[src/rtl/vrf_ld_queue.sv]
// vrf_ld_queue
// Load-return buffer between the vector load unit's memory response path and
// the VRF write-port arbiter. Load beats {vd, eidx, data} are queued in a
// circular FIFO. While the FIFO is non-empty, ld_req is raised. Each cycle
// that ld_gnt is seen with a non-empty FIFO, one beat is popped onto the
// registered VRF write port.
//
// Optional feature (macro VRF_LDQ_LAST_EN): adds the input mem_last, which is
// stored per entry, and the registered output ld_done. ld_done pulses together
// with the vrf_we of a beat that was tagged last.
//
// Ports:
//   clk        clock; all state changes on the rising edge
//   nrst       asynchronous active-low reset; flushes the queue
//   mem_valid  load beat valid
//   mem_ready  queue can accept a beat (count != DEPTH)
//   mem_vd     destination vector register of the beat
//   mem_eidx   element index of the beat
//   mem_data   element data of the beat
//   ld_req     write-port request (count != 0)
//   ld_gnt     registered grant from the arbiter; lags ld_req by one cycle
//   vrf_we     VRF write enable, registered
//   vrf_waddr  VRF register index, registered
//   vrf_eidx   VRF element index, registered
//   vrf_wdata  VRF write data, registered
//
// DEPTH must be a power of two and at least 2, so the pointers wrap naturally.
module vrf_ld_queue #(
    parameter int DATA_W  = 32,
    parameter int VREG_AW = 5,
    parameter int EIDX_W  = 3,
    parameter int DEPTH   = 4
) (
    input  logic               clk,
    input  logic               nrst,
    input  logic               mem_valid,
    output logic               mem_ready,
    input  logic [VREG_AW-1:0] mem_vd,
    input  logic [EIDX_W-1:0]  mem_eidx,
    input  logic [DATA_W-1:0]  mem_data,
`ifdef VRF_LDQ_LAST_EN
    input  logic               mem_last,
    output logic               ld_done,
`endif
    output logic               ld_req,
    input  logic               ld_gnt,
    output logic               vrf_we,
    output logic [VREG_AW-1:0] vrf_waddr,
    output logic [EIDX_W-1:0]  vrf_eidx,
    output logic [DATA_W-1:0]  vrf_wdata
);

    localparam int PTR_W = $clog2(DEPTH);
    localparam int CNT_W = PTR_W + 1;

    logic [PTR_W-1:0]   wr_ptr;
    logic [PTR_W-1:0]   rd_ptr;
    logic [CNT_W-1:0]   count;

    logic [VREG_AW-1:0] vd_mem   [DEPTH];
    logic [EIDX_W-1:0]  eidx_mem [DEPTH];
    logic [DATA_W-1:0]  data_mem [DEPTH];

    logic               push;
    logic               pop;

    logic               vld_p1;
    logic [VREG_AW-1:0] vd_p1;
    logic [EIDX_W-1:0]  eidx_p1;
    logic [DATA_W-1:0]  data_p1;

    // Both flags decode only the registered count. This keeps ld_gnt out of
    // the mem_ready path. A grant that arrives at an empty queue is stale and
    // is ignored.
    assign mem_ready = (count != CNT_W'(DEPTH));
    assign ld_req    = (count != '0);
    assign push      = mem_valid && mem_ready;
    assign pop       = ld_gnt && ld_req;

    // Entry storage is pure data, so it has no reset. A flush is done only by
    // clearing the pointers and the count.
    always_ff @(posedge clk) begin
        if (push) begin
            vd_mem[wr_ptr]   <= mem_vd;
            eidx_mem[wr_ptr] <= mem_eidx;
            data_mem[wr_ptr] <= mem_data;
        end
    end

    always_ff @(posedge clk or negedge nrst) begin
        if (!nrst) begin
            wr_ptr <= '0;
            rd_ptr <= '0;
            count  <= '0;
        end else begin
            if (push) wr_ptr <= wr_ptr + PTR_W'(1);
            if (pop)  rd_ptr <= rd_ptr + PTR_W'(1);
            case ({push, pop})
                2'b10:   count <= count + CNT_W'(1);
                2'b01:   count <= count - CNT_W'(1);
                default: count <= count;
            endcase
        end
    end

    // ---- stage p1: registered VRF write port ----
    // The address and data fields hold their values when no pop occurs.
    // They still reset to zero, because the write-port outputs have defined
    // reset values.
    always_ff @(posedge clk or negedge nrst) begin
        if (!nrst) begin
            vld_p1  <= 1'b0;
            vd_p1   <= '0;
            eidx_p1 <= '0;
            data_p1 <= '0;
        end else begin
            vld_p1 <= pop;
            if (pop) begin
                vd_p1   <= vd_mem[rd_ptr];
                eidx_p1 <= eidx_mem[rd_ptr];
                data_p1 <= data_mem[rd_ptr];
            end
        end
    end

`ifdef VRF_LDQ_LAST_EN
    logic last_mem [DEPTH];
    logic done_p1;

    always_ff @(posedge clk) begin
        if (push) last_mem[wr_ptr] <= mem_last;
    end

    always_ff @(posedge clk or negedge nrst) begin
        if (!nrst) done_p1 <= 1'b0;
        else       done_p1 <= pop && last_mem[rd_ptr];
    end

    assign ld_done = done_p1;
`endif

    assign vrf_we    = vld_p1;
    assign vrf_waddr = vd_p1;
    assign vrf_eidx  = eidx_p1;
    assign vrf_wdata = data_p1;

endmodule
[config.mk]
export PLATFORM = ihp-sg13g2
export DESIGN_NAME = vrf_ld_queue
export DESIGN_NICKNAME = d
export VERILOG_FILES = /design/src/rtl/vrf_ld_queue.sv
export SDC_FILE = /design/constraint.sdc
export NUM_CORES = 1
export LEC_CHECK = 0
export ABC_CLOCK_PERIOD_IN_PS = 2100
export BUFFER_PORTS_ARGS = -buffer_cell sg13g2_buf_2
export CAP_MARGIN = 20
export CORE_UTILIZATION = 37
export DETAILED_ROUTE_END_ITERATION = 16
export HOLD_SLACK_MARGIN = 0.12
export PLACE_DENSITY_LB_ADDON = 0.15
export SLEW_MARGIN = 0
export SYNTH_ARGS = -nofsm -noshare
export SYNTH_HDL_FRONTEND = slang
export SYNTH_SLANG_ARGS = --single-unit
[constraint.sdc]
create_clock -name clk -period 2.1 [get_ports clk]
set_clock_uncertainty 0.05 [all_clocks]
set_input_delay 0.315 -clock clk [delete_from_list [all_inputs] [get_ports clk]]
set_output_delay 0.315 -clock clk [all_outputs]
set_load 0.05 [all_outputs]
# Word level (Yosys, flattened, before mapping)
# Memories as Yosys holds them, arrays and structs flattened. A register that Yosys moved wholly into a read port is not among the register bits.
# Cells that the tools add are included.
# totals
reg_bits	8
ramBits	160
out_inout_bits	43
n_memories	3
# memory_table
memory	depth	width	rd	rd_ports_with_merged_regs	write_ports	line_no	text
data_mem	4	32	1	1	1	62	logic [DATA_W-1:0] data_mem [DEPTH];
vd_mem	4	5	1	1	1	60	logic [VREG_AW-1:0] vd_mem [DEPTH];
eidx_mem	4	3	1	1	1	61	logic [EIDX_W-1:0] eidx_mem [DEPTH];
# op_classes
n_addsub	4
n_eq_ne	3
n_mux	3
n_reduce_logical	7
# ops
op	count
$pmux W3 S2	1
$add A2 B1 Y2 const B	2
$add A3 B1 Y3 const B	1
$logic_not A1 Y1	3
$ne A3 B3 Y1 const B	1
$reduce_bool A3 Y1	1
$sub A3 B1 Y3 const B	1
$eq A2 B1 Y1 const B	1
$eq A2 B2 Y1 const B	1
$logic_and A1 B1 Y1	2
$mux W1	2
$reduce_bool A2 Y1	1

# Depth between registers and ports, before layout
# Gate-level depths: netlist (run 1).
# logic_depth
word_depth	4
mapped_depth	7
depth_no_buf	6

# Worst setup path after synthesis (run 1)
# Ideal clock, no wire load.
# synth_path
path_kind	register to register
start	reg count[2]
end	reg eidx_p1[0] (netlist: vrf_eidx[0]) (read register of eidx_mem)
arrival_time_ps	994
required_ps	1927
slack_ps	933
path_stages_with_launch	8
n_path_buf	2
synth_period_minus_slack_ps	1167
cell_sequence	dfrbpq_1 -> buf_4 -> nor3_1 -> inv_1 -> nand2_1 -> inv_2 -> buf_4 -> mux2_1
# synth_via
elab_chain_cells	2
# synth_lines
item	line_no	text
start, declared	58	logic [CNT_W-1:0] count;
start signal, assigned	99	2'b10: count <= count + CNT_W'(1);
start signal, assigned	100	2'b01: count <= count - CNT_W'(1);
start signal, assigned	101	default: count <= count;
$reduce_bool A3 Y1	76	assign ld_req = (count != '0);
via ld_req	45	output logic ld_req,
$logic_and A1 B1 Y1	78	assign pop = ld_gnt && ld_req;
end, declared	69	logic [EIDX_W-1:0] eidx_p1;
# The timed path passes the listed nets, and every way through them passes these cells.
# A chain may end at the register's enable or synchronous reset.

# Final worst setup path (run 1)
# layout_path
start	reg count[0]
end	mem vd_mem[3][2]
# layout_via
elab_chain_cells	4
# layout_lines
item	line_no	text
$ne A3 B3 Y1	75	assign mem_ready = (count != CNT_W'(DEPTH));
$logic_and A1 B1 Y1	77	assign push = mem_valid && mem_ready;
$mux W1	83	if (push) begin
$mux W1 (implied by the code)	84	vd_mem[wr_ptr] <= mem_vd;
end, declared	60	
# No other way between the ends.

==> results of run 1 <==
## per-stage QoR
| stage | std cells | hold slack, ps |
|---|---|---|
| after detailed placement | 779 | 259 |
| after floorplan | 677 | 237 |
| after CTS | 812 | 153 |
| final | 812 | 182 |
| after global routing | 812 | 147 |
| after global placement | 779 | 257 |
## critical path, cell delays in order (launching register included)
cell and delay (ps):
dfrbpq_1 270, nor2_2 90, a21oi_2 170, and3_1 270, buf_1 310, mux2_1 230
## synth_stat cells (3+ instances only)
master    number
a21oi_1        3
buf_1          6
buf_16        12
buf_2          5
buf_4         11
buf_8          3
dfrbpq_1     208
mux2_1       202
mux4_1        40
nand2_1        4
xnor2_1        3
## cell type report
| cell class | instances | area, um^2 |
|---|---|---|
| multi-input combinational | 269 | 5480 |
| inverter | 3 | 18.1 |
| clock buffer | 33 | 1390 |
| tie | 160 | 1160 |
| sequential | 208 | 10200 |
| timing repair buffer | 139 | 1240 |
| fill | 2464 | 24400 |
## metal layers
layer	GRT usage (%)	vias to the layer above
Metal4	0	0
Metal2	14.0	2136
Metal5	0	-
Metal1	-	2551
Metal3	10.2	14
## state kept, by name, indices dropped and copies added (netlist names)
register and count:
wr_ptr 2, vrf_eidx 3, count 3, rd_ptr 2
eidx_mem 12, vrf_waddr 5, vd_mem 20, vrf_wdata 32
data_mem 128, vrf_we 1
## kinds of logic (layout without fill, tap and decap cells)
kind of cell              Yosys count  count (layout)  synth area share [%]
xor gates and xnor gates            5               5                 0.438
buffers and inverters              40             175                  5.32
and+or+nand+nor                    17              17                 0.986
other                               1             160                0.0438
muxes                             242             242                  31.3
DFF                               208             208                  61.5
AOI/OAI and AO/OA                   5               5                 0.340
## power by group through the flow
stage	Clock, mW	Sequential [mW]	Combinational [mW]
final	3.22	8.88	4.65
after global routing	3.41	9.06	4.99
after CTS	3.27	8.92	4.74
after detailed placement	0	8.96	4.71
after global placement	0	8.89	4.68
after floorplan	0	9.26	3.45
## path summary, 6_finish.rpt
path,depth (start not counted),from,to
setup / recovery,5,count[0],vd_mem[3][2]
hold / removal,2,mem_data[24],data_mem[0][24]
setup reg to reg,5,count[0],vd_mem[3][2]
hold reg to reg,1,vd_mem[1][4],vd_mem[1][4]
max in group asynchronous,3,nrst,vrf_we
min in group asynchronous,1,nrst,vrf_wdata[22]
## cell usage in the layout, fill, tap and decap left out, types with 4 or more instances in the layout
master      n
nand2_1     4
mux4_1     40
mux2_1    202
buf_16     28
buf_4       5
buf_2      97
buf_1      36
tiehi     160
buf_8       6
dfrbpq_1  208
==> metrics.txt, run 1 <==
required time of the critical path 2220 ps; Starting DRT DRC Count 132; Comb power frac 27.7%; Cell Area, Placed 18100 um^2; Hold Fails Final Rpt 0; mean post-synth cell area 32.0 um^2; Pint 12.9 mW; DR pass1 iterations 4; Synth top area share 61.5%; pwr dens 860 nW/um^2; fin area 19500 um^2; Reg power frac 53.0%; initial antenna violation count 0; grt total ovfl 0; cell area after synthesis 16600 um^2; Initial Util 37.7%; dpl hpwl 20.6 mm; Die ar. 60800 um^2; Gate Count Post-Synth 518; Ys Warns 1; WL final 27.4 mm; WL Metal3 12.8 mm; sequential-to-total area share from yosys stat 61.5%; Arr. time, crit path 1660 ps; R2R Setup Slk 570 ps; Place WS 470 ps; total CTS buffers 31; Tapcells 0; vias per inst 5.79; Die Span X 247 um; RePlAce Congestion 0.481; global-route wire length before repair 41.4 mm; RSZ-0062 raised after global routing false; CTS tree done; NetSw 3.83 mW; CTS sink count 208; slew margin rel. 82.0%; max_cap viols 0; Fin Setup TNS 0 ps; CTS clk-pin slew, worst paths 30 ps; setup bufs post-CTS 0; Critical Path Start Type flop; hold crit path type in -> reg; Final #Nets 856; Synth cell types 26; Inserted Diodes 0; Metal4 wire length 77 um; number of global-route vias before repair 5398; routed length per instance 33.8 um; Max IR drop VDD 0.00728 V; CTS root buffer buf_8; CP endpoint kind flop; area grow syn2layout 17.6%; final-report max-slew violation count 0; post_cts resized 0; Final Critical Period 1530 ps; synth top area cells dfrbpq_1, mux2_1, mux4_1; switching share of power 22.9%; DRC 0; Yosys reg bits 208; io pins 87; max-fanout violation count 0; share of cells above drive strength 1 17.2%; hold_buf cts 0; CTS H-tree lvls 2; Clock Latency Late Sink 300 ps; Routed Metal2 length 14.5 mm; Power Total 16.8 mW; worst-margin pin slew 451 ps; critical path type reg -> reg; vias 4701; fin util 44.4%; outcome finished clean; FMAX 0.653 GHz; clock power share 19.2%; Core ar. 43900 um^2; Tot GR Track Use 5.96%; PnR worst setup slack 569 ps; clk buf depth 3; fin crit share 72.9%; Worst Path Max Fanout 8; Final ANT Viol Nets 0; LEAKAGE 1670 nW; # rows 55; PortBufs 86; setup violators final 0; uppermost layer routed Metal4; Die H 247 um; largest net degree at the start of global routing 9; top_reg_cell synth dfrbpq_1; area leader, netlist dfrbpq_1
Power figures use the tool's default switching activity.
==> run 2, diff against run 1 <==
--- a/config.mk
+++ b/config.mk
@@ -5,7 +5,7 @@
 export SDC_FILE = /design/constraint.sdc
 export NUM_CORES = 1
 export LEC_CHECK = 0
-export ABC_CLOCK_PERIOD_IN_PS = 2100
+export ABC_CLOCK_PERIOD_IN_PS = 1600
 export BUFFER_PORTS_ARGS = -buffer_cell sg13g2_buf_2
 export CAP_MARGIN = 20
 export CORE_UTILIZATION = 37
==> constraint.sdc (replaced) <==
create_clock -name clk -period 1.6 [get_ports clk]
set_clock_uncertainty 0.05 [all_clocks]
set_input_delay 0.24 -clock clk [delete_from_list [all_inputs] [get_ports clk]]
set_output_delay 0.24 -clock clk [all_outputs]
set_load 0.05 [all_outputs]
==> metrics.txt, run 2 (synthesis results as in run 1) <==
Final #Nets 900 (was 856); Multi-input gate area 5480 um^2 (unchanged); Fin Setup TNS 0 ps (unchanged); Arr. time, crit path 1570 ps (was 1660 ps); total CTS buffers 31 (unchanged); number of global-route vias before repair 5714 (was 5398); Worst Reg-to-Reg Cells 6 (was 5); Max IR drop VDD 0.0156 V (was 0.00728 V); Die Span X 247 um (unchanged); Tapcells 0 (unchanged); Power Total 22.1 mW (was 16.8 mW); Clock Latency Late Sink 300 ps (about the same); hold crit path type in -> reg (unchanged); final-report max-slew violation count 0 (unchanged); CTS tree done (unchanged); max-fanout violation count 0 (unchanged); Inserted Diodes 0 (unchanged); Final ANT Viol Nets 0 (unchanged); Worst Path Max Fanout 8 (unchanged); # rows 55 (unchanged); CTS H-tree lvls 2 (unchanged); Cell Area, Placed 18200 um^2 (was 18100 um^2); io pins 87 (unchanged); hold_buf cts 40 (was 0); Die ar. 60800 um^2 (unchanged); post_cts resized 0 (unchanged); fin util 46.1% (was 44.4%); WHS Path Cells 3 (was 2); Starting DRT DRC Count 154 (was 132); Reg area 10200 um^2 (unchanged); pwr dens 1090 nW/um^2 (was 860 nW/um^2); RSZ-0062 raised after global routing false (unchanged); CP endpoint kind flop (unchanged); required time of the critical path 1730 ps (was 2220 ps); Die H 247 um (unchanged); reg-to-reg endpoint data_mem[3][4] (was vd_mem[3][2]); worst-margin pin slew 338 ps (was 451 ps); Critical Path Start Type flop (unchanged); FMAX 0.693 GHz (was 0.653 GHz); Metal4 wire length 46 um (was 77 um); vias 4910 (was 4701); Core ar. 43900 um^2 (unchanged); critical path's slowest cell dfrbpq_1 (was buf_1); beginning of the worst hold path ld_gnt (was mem_data[24]); R2R Setup Slk 160 ps (was 570 ps); clk buf depth 3 (unchanged); max FFs per register 128 (unchanged); most frequent cells in the layout dfrbpq_1, mux2_1, tiehi (unchanged); global-route wire length before repair 42.6 mm (was 41.4 mm); WL Metal3 13.0 mm (was 12.8 mm); Largest Register data_mem (unchanged); fillers 2417 (was 2464); outcome finished clean (unchanged); CP cell instances nor2_2 -> a21oi_2 -> and3_1 -> buf_1 -> buf_2 -> mux2_1 (was nor2_2 -> a21oi_2 -> and3_1 -> buf_1 -> mux2_1); DR pass1 iterations 4 (unchanged); fin area 20300 um^2 (was 19500 um^2); largest net degree at the start of global routing 9 (unchanged); Hold Fails Final Rpt 0 (unchanged); critical path type reg -> reg (unchanged); LEAKAGE 1640 nW (was 1670 nW); FF-to-FF Start count[0] (unchanged); Routed Metal2 length 14.4 mm (was 14.5 mm); share of cells above drive strength 1 17.4% (was 17.2%); dpl hpwl 20.3 mm (was 20.6 mm); CTS clk-pin slew, worst paths 30 ps (about the same); slew margin rel. 86.5% (was 82.0%); PortBufs 86 (unchanged); RePlAce Congestion 0.485 (was 0.481); max_cap viols 0 (unchanged); uppermost layer routed Metal4 (unchanged); Final Critical Period 1440 ps (was 1530 ps); CTS root buffer buf_8 (unchanged); grt total ovfl 0 (unchanged); setup bufs post-CTS 0 (unchanged); area grow syn2layout 22.3% (was 17.6%); DRC 0 (unchanged); initial antenna violation count 0 (unchanged); WL final 27.5 mm (was 27.4 mm); setup violators final 0 (unchanged); CTS sink count 208 (unchanged); fin crit share 90.2% (was 72.9%); Initial Util 37.7% (unchanged); Worst Hold Path EP count[0] (was data_mem[0][24]); Tot GR Track Use 6.03% (was 5.96%); biggest cell delay along the critical path 280 ps (was 310 ps); routed length per instance 32.1 um (was 33.8 um); vias per inst 5.74 (was 5.79); commonest non-fill, non-tap cell in the layout dfrbpq_1 (unchanged)
==> run 2: cell types whose count changed in the layout (fill, tap and decap cells not counted) <==
cell | previous run | this run
buf_8 | 6 | 11
buf_2 | 97 | 100
buf_1 | 36 | 31
dlygate4sd3_1 | 0 | 40
buf_4 | 5 | 6
==> run 2: per-layer routing <==
| layer | vias to the layer above | GRT usage [%] |
|---|---|---|
| Metal4 | 0 | 0 |
| Metal5 | - | 0 |
| Metal3 | 14 | 10.4 |
| Metal1 | 2637 | - |
| Metal2 | 2259 | 14.0 |
==> run 2: where the power goes <==
part / internal (mW) / switching (mW)
logic: 3.63 / 2.61
registers: 10.7 / 0.949
clock network: 2.76 / 1.48
total: 17.1 / 5.04
==> run 2: how the worst max path moves through the flow <==
stage | start | to | slack (ps) | cells past startpoint
6_report | count[0] | data_mem[3][4] | 160 | 6
3_3_place_gp | mem_valid | vd_mem[0][0] | 200 | 6
2_1_floorplan | count[2] | vrf_eidx[0] | 430 | 7
3_5_place_dp | count[0] | data_mem[3][4] | 140 | 6
5_1_grt | count[0] | eidx_mem[0][1] | 50 | 5
4_1_cts | count[0] | data_mem[3][4] | 140 | 6
==> run 2: area by class of cell <==
| cell class | instances | area share, % |
|---|---|---|
| clock buffer | 33 | 6.85 |
| inverter | 3 | 0.0896 |
| multi-input combinational | 269 | 27.1 |
| sequential | 208 | 50.3 |
| tie | 160 | 5.73 |
| timing repair buffer | 183 | 9.94 |
==> run 2: critical path, delay by kind of cell (launching register included) <==
family          cells  cell delay, ps
simple gates        2             270
compound gates      1             190
flops               1             280
buf+inv             2             330
mux                 1             190
==> run 2: metrics by stage <==
| stage | hold slack, ps | instances | setup WS, ps |
|---|---|---|---|
| 4_1_cts | 132 | 856 | 138 |
| 2_1_floorplan | 237 | 677 | 433 |
| 3_5_place_dp | 258 | 783 | 139 |
| 3_3_place_gp | 256 | 783 | 199 |
| 6_report | 162 | 856 | 156 |
| 5_1_grt | 154 | 856 | 50.4 |
==> run 3, diff against run 2 <==
==> constraint.sdc (replaced) <==
create_clock -name clk -period 1.6 [get_ports clk]
set_clock_uncertainty 0.05 [all_clocks]
set_input_delay 0.32 -clock clk [delete_from_list [all_inputs] [get_ports clk]]
set_output_delay 0.32 -clock clk [all_outputs]
set_load 0.05 [all_outputs]
==> metrics.txt, run 3 (synthesis results as in run 1) <==
WL Metal3 12.7 mm (was 13.0 mm); Die ar. 60800 um^2 (unchanged); commonest non-fill, non-tap cell in the layout dfrbpq_1 (unchanged); CTS sink count 208 (unchanged); CTS tree done (unchanged); required time of the critical path 1730 ps (about the same); Tapcells 0 (unchanged); PortBufs 86 (unchanged); share of cells above drive strength 1 18.5% (was 17.4%); Critical Path Start Type flop (unchanged); dpl hpwl 20.5 mm (was 20.3 mm); placed cells 789 (was 783); Metal4 wire length 60 um (was 46 um); Core ar. 43900 um^2 (unchanged); Final Critical Period 1380 ps (was 1440 ps); CP endpoint kind flop (unchanged); global-route wire length before repair 41.4 mm (was 42.6 mm); Largest Register data_mem (unchanged); Final ANT Viol Nets 0 (unchanged); fin crit share 86.2% (was 90.2%); initial antenna violation count 0 (unchanged); fin area 19600 um^2 (was 20300 um^2); WL final 27.1 mm (was 27.5 mm); hold crit path type in -> reg (unchanged); Initial Util 37.7% (unchanged); Die H 247 um (unchanged); worst-margin pin slew 316 ps (was 338 ps); DRC 0 (unchanged); Inserted Diodes 0 (unchanged); CTS clk-pin slew, worst paths 30 ps (about the same); setup bufs post-CTS 0 (unchanged); routed length per instance 32.9 um (was 32.1 um); biggest cell delay along the critical path 270 ps (was 280 ps); CTS H-tree lvls 2 (unchanged); LEAKAGE 1660 nW (was 1640 nW); Clock Latency Late Sink 300 ps (about the same); Fin Setup TNS 0 ps (unchanged); hold_buf cts 0 (was 40); Final #Nets 866 (was 900); Worst Path Max Fanout 8 (unchanged); RSZ-0062 raised after global routing false (unchanged); FMAX 0.725 GHz (was 0.693 GHz); Max IR drop VDD 0.0193 V (was 0.0156 V); max-fanout violation count 0 (unchanged); CTS root buffer buf_8 (unchanged); critical path's slowest cell dfrbpq_1 (unchanged); vias per inst 5.82 (was 5.74); max_cap viols 0 (unchanged); slew margin rel. 87.4% (was 86.5%); # rows 55 (unchanged); Routed Metal2 length 14.3 mm (was 14.4 mm); Non-Filler Instances 822 (was 856); largest net degree at the start of global routing 9 (unchanged); Die Span X 247 um (unchanged); Starting DRT DRC Count 156 (was 154); Tot GR Track Use 5.92% (was 6.03%); io pins 87 (unchanged); post_cts resized 0 (unchanged); DR pass1 iterations 4 (unchanged); Cell Area, Placed 18200 um^2 (about the same); number of global-route vias before repair 5460 (was 5714); RePlAce Congestion 0.479 (was 0.485); setup violators final 0 (unchanged); R2R Setup Slk 220 ps (was 160 ps); pwr dens 1120 nW/um^2 (was 1090 nW/um^2); CP cell instances nor2_2 -> a21oi_2 -> and3_1 -> buf_2 -> buf_4 -> mux2_1 (was nor2_2 -> a21oi_2 -> and3_1 -> buf_1 -> buf_2 -> mux2_1); vias 4787 (was 4910); total CTS buffers 31 (unchanged); critical path type reg -> reg (unchanged); Arr. time, crit path 1510 ps (was 1570 ps); clk buf depth 3 (unchanged); Hold Fails Final Rpt 0 (unchanged); final-report max-slew violation count 0 (unchanged); most frequent cells in the layout dfrbpq_1, mux2_1, tiehi (unchanged); fin util 44.7% (was 46.1%); area grow syn2layout 18.5% (was 22.3%); outcome finished clean (unchanged); max FFs per register 128 (unchanged); Power Total 22.1 mW (about the same); grt total ovfl 0 (unchanged)
[run 3: cell types whose count changed in the layout (fill, tap and decap cells not counted), sizes merged]
cell         before  now
dlygate4sd3      40    0
buf             176  182
[run 3: layout make-up]
type | instances | area, um^2
clock buffers | 33 | 1390
fillers | 2464 | 24300
inverters | 3 | 18.1
multi-input cells | 269 | 5480
flip-flops and latches | 208 | 10200
tie cells | 160 | 1160
repair buffers | 149 | 1390
[run 3: worst max-delay path: cells and delay by family (launching register included)]
family / cells / cell delay, ps
AOI/OAI and AO/OA: 1 / 180
buffers and inverters: 2 / 280
DFF: 1 / 270
muxes: 1 / 180
and+or+nand+nor: 2 / 300
[run 3: worst paths after layout]
kind | start | end | cells past startpoint
worst max register to register | count[0] | data_mem[3][12] | 6
worst max-delay path | count[0] | data_mem[3][12] | 6
max in group asynchronous | nrst | vrf_eidx[2] | 3
min in group asynchronous | nrst | vrf_eidx[0] | 1
worst min register to register | vrf_wdata[17] | vrf_wdata[17] | 1
worst min-delay path | mem_data[11] | data_mem[3][11] | 2
[run 3: power by group]
group	switching, mW	internal, mW	total (mW)
logic	2.64	3.57	6.21
clock network	1.47	2.76	4.22
registers	0.926	10.7	11.6
total	5.03	17.0	22.1
[run 3: metrics by stage]
stage / worst slack (ps) / hold slack [ps]
after floorplan: 433 / 237
after global placement: 151 / 252
after detailed placement: 123 / 258
after CTS: 196 / 156
after global routing: 96.6 / 153
final: 220 / 183
[run 3: layer usage]
metal | share of wire, % | track usage [%] | vias up
Metal2 | 53 | 13.9 | 2204
Metal1 | - | - | 2572
Metal4 | 0.22 | 0.0214 | 0
Metal3 | 47 | 10.1 | 11
Metal5 | 0 | 0 | -
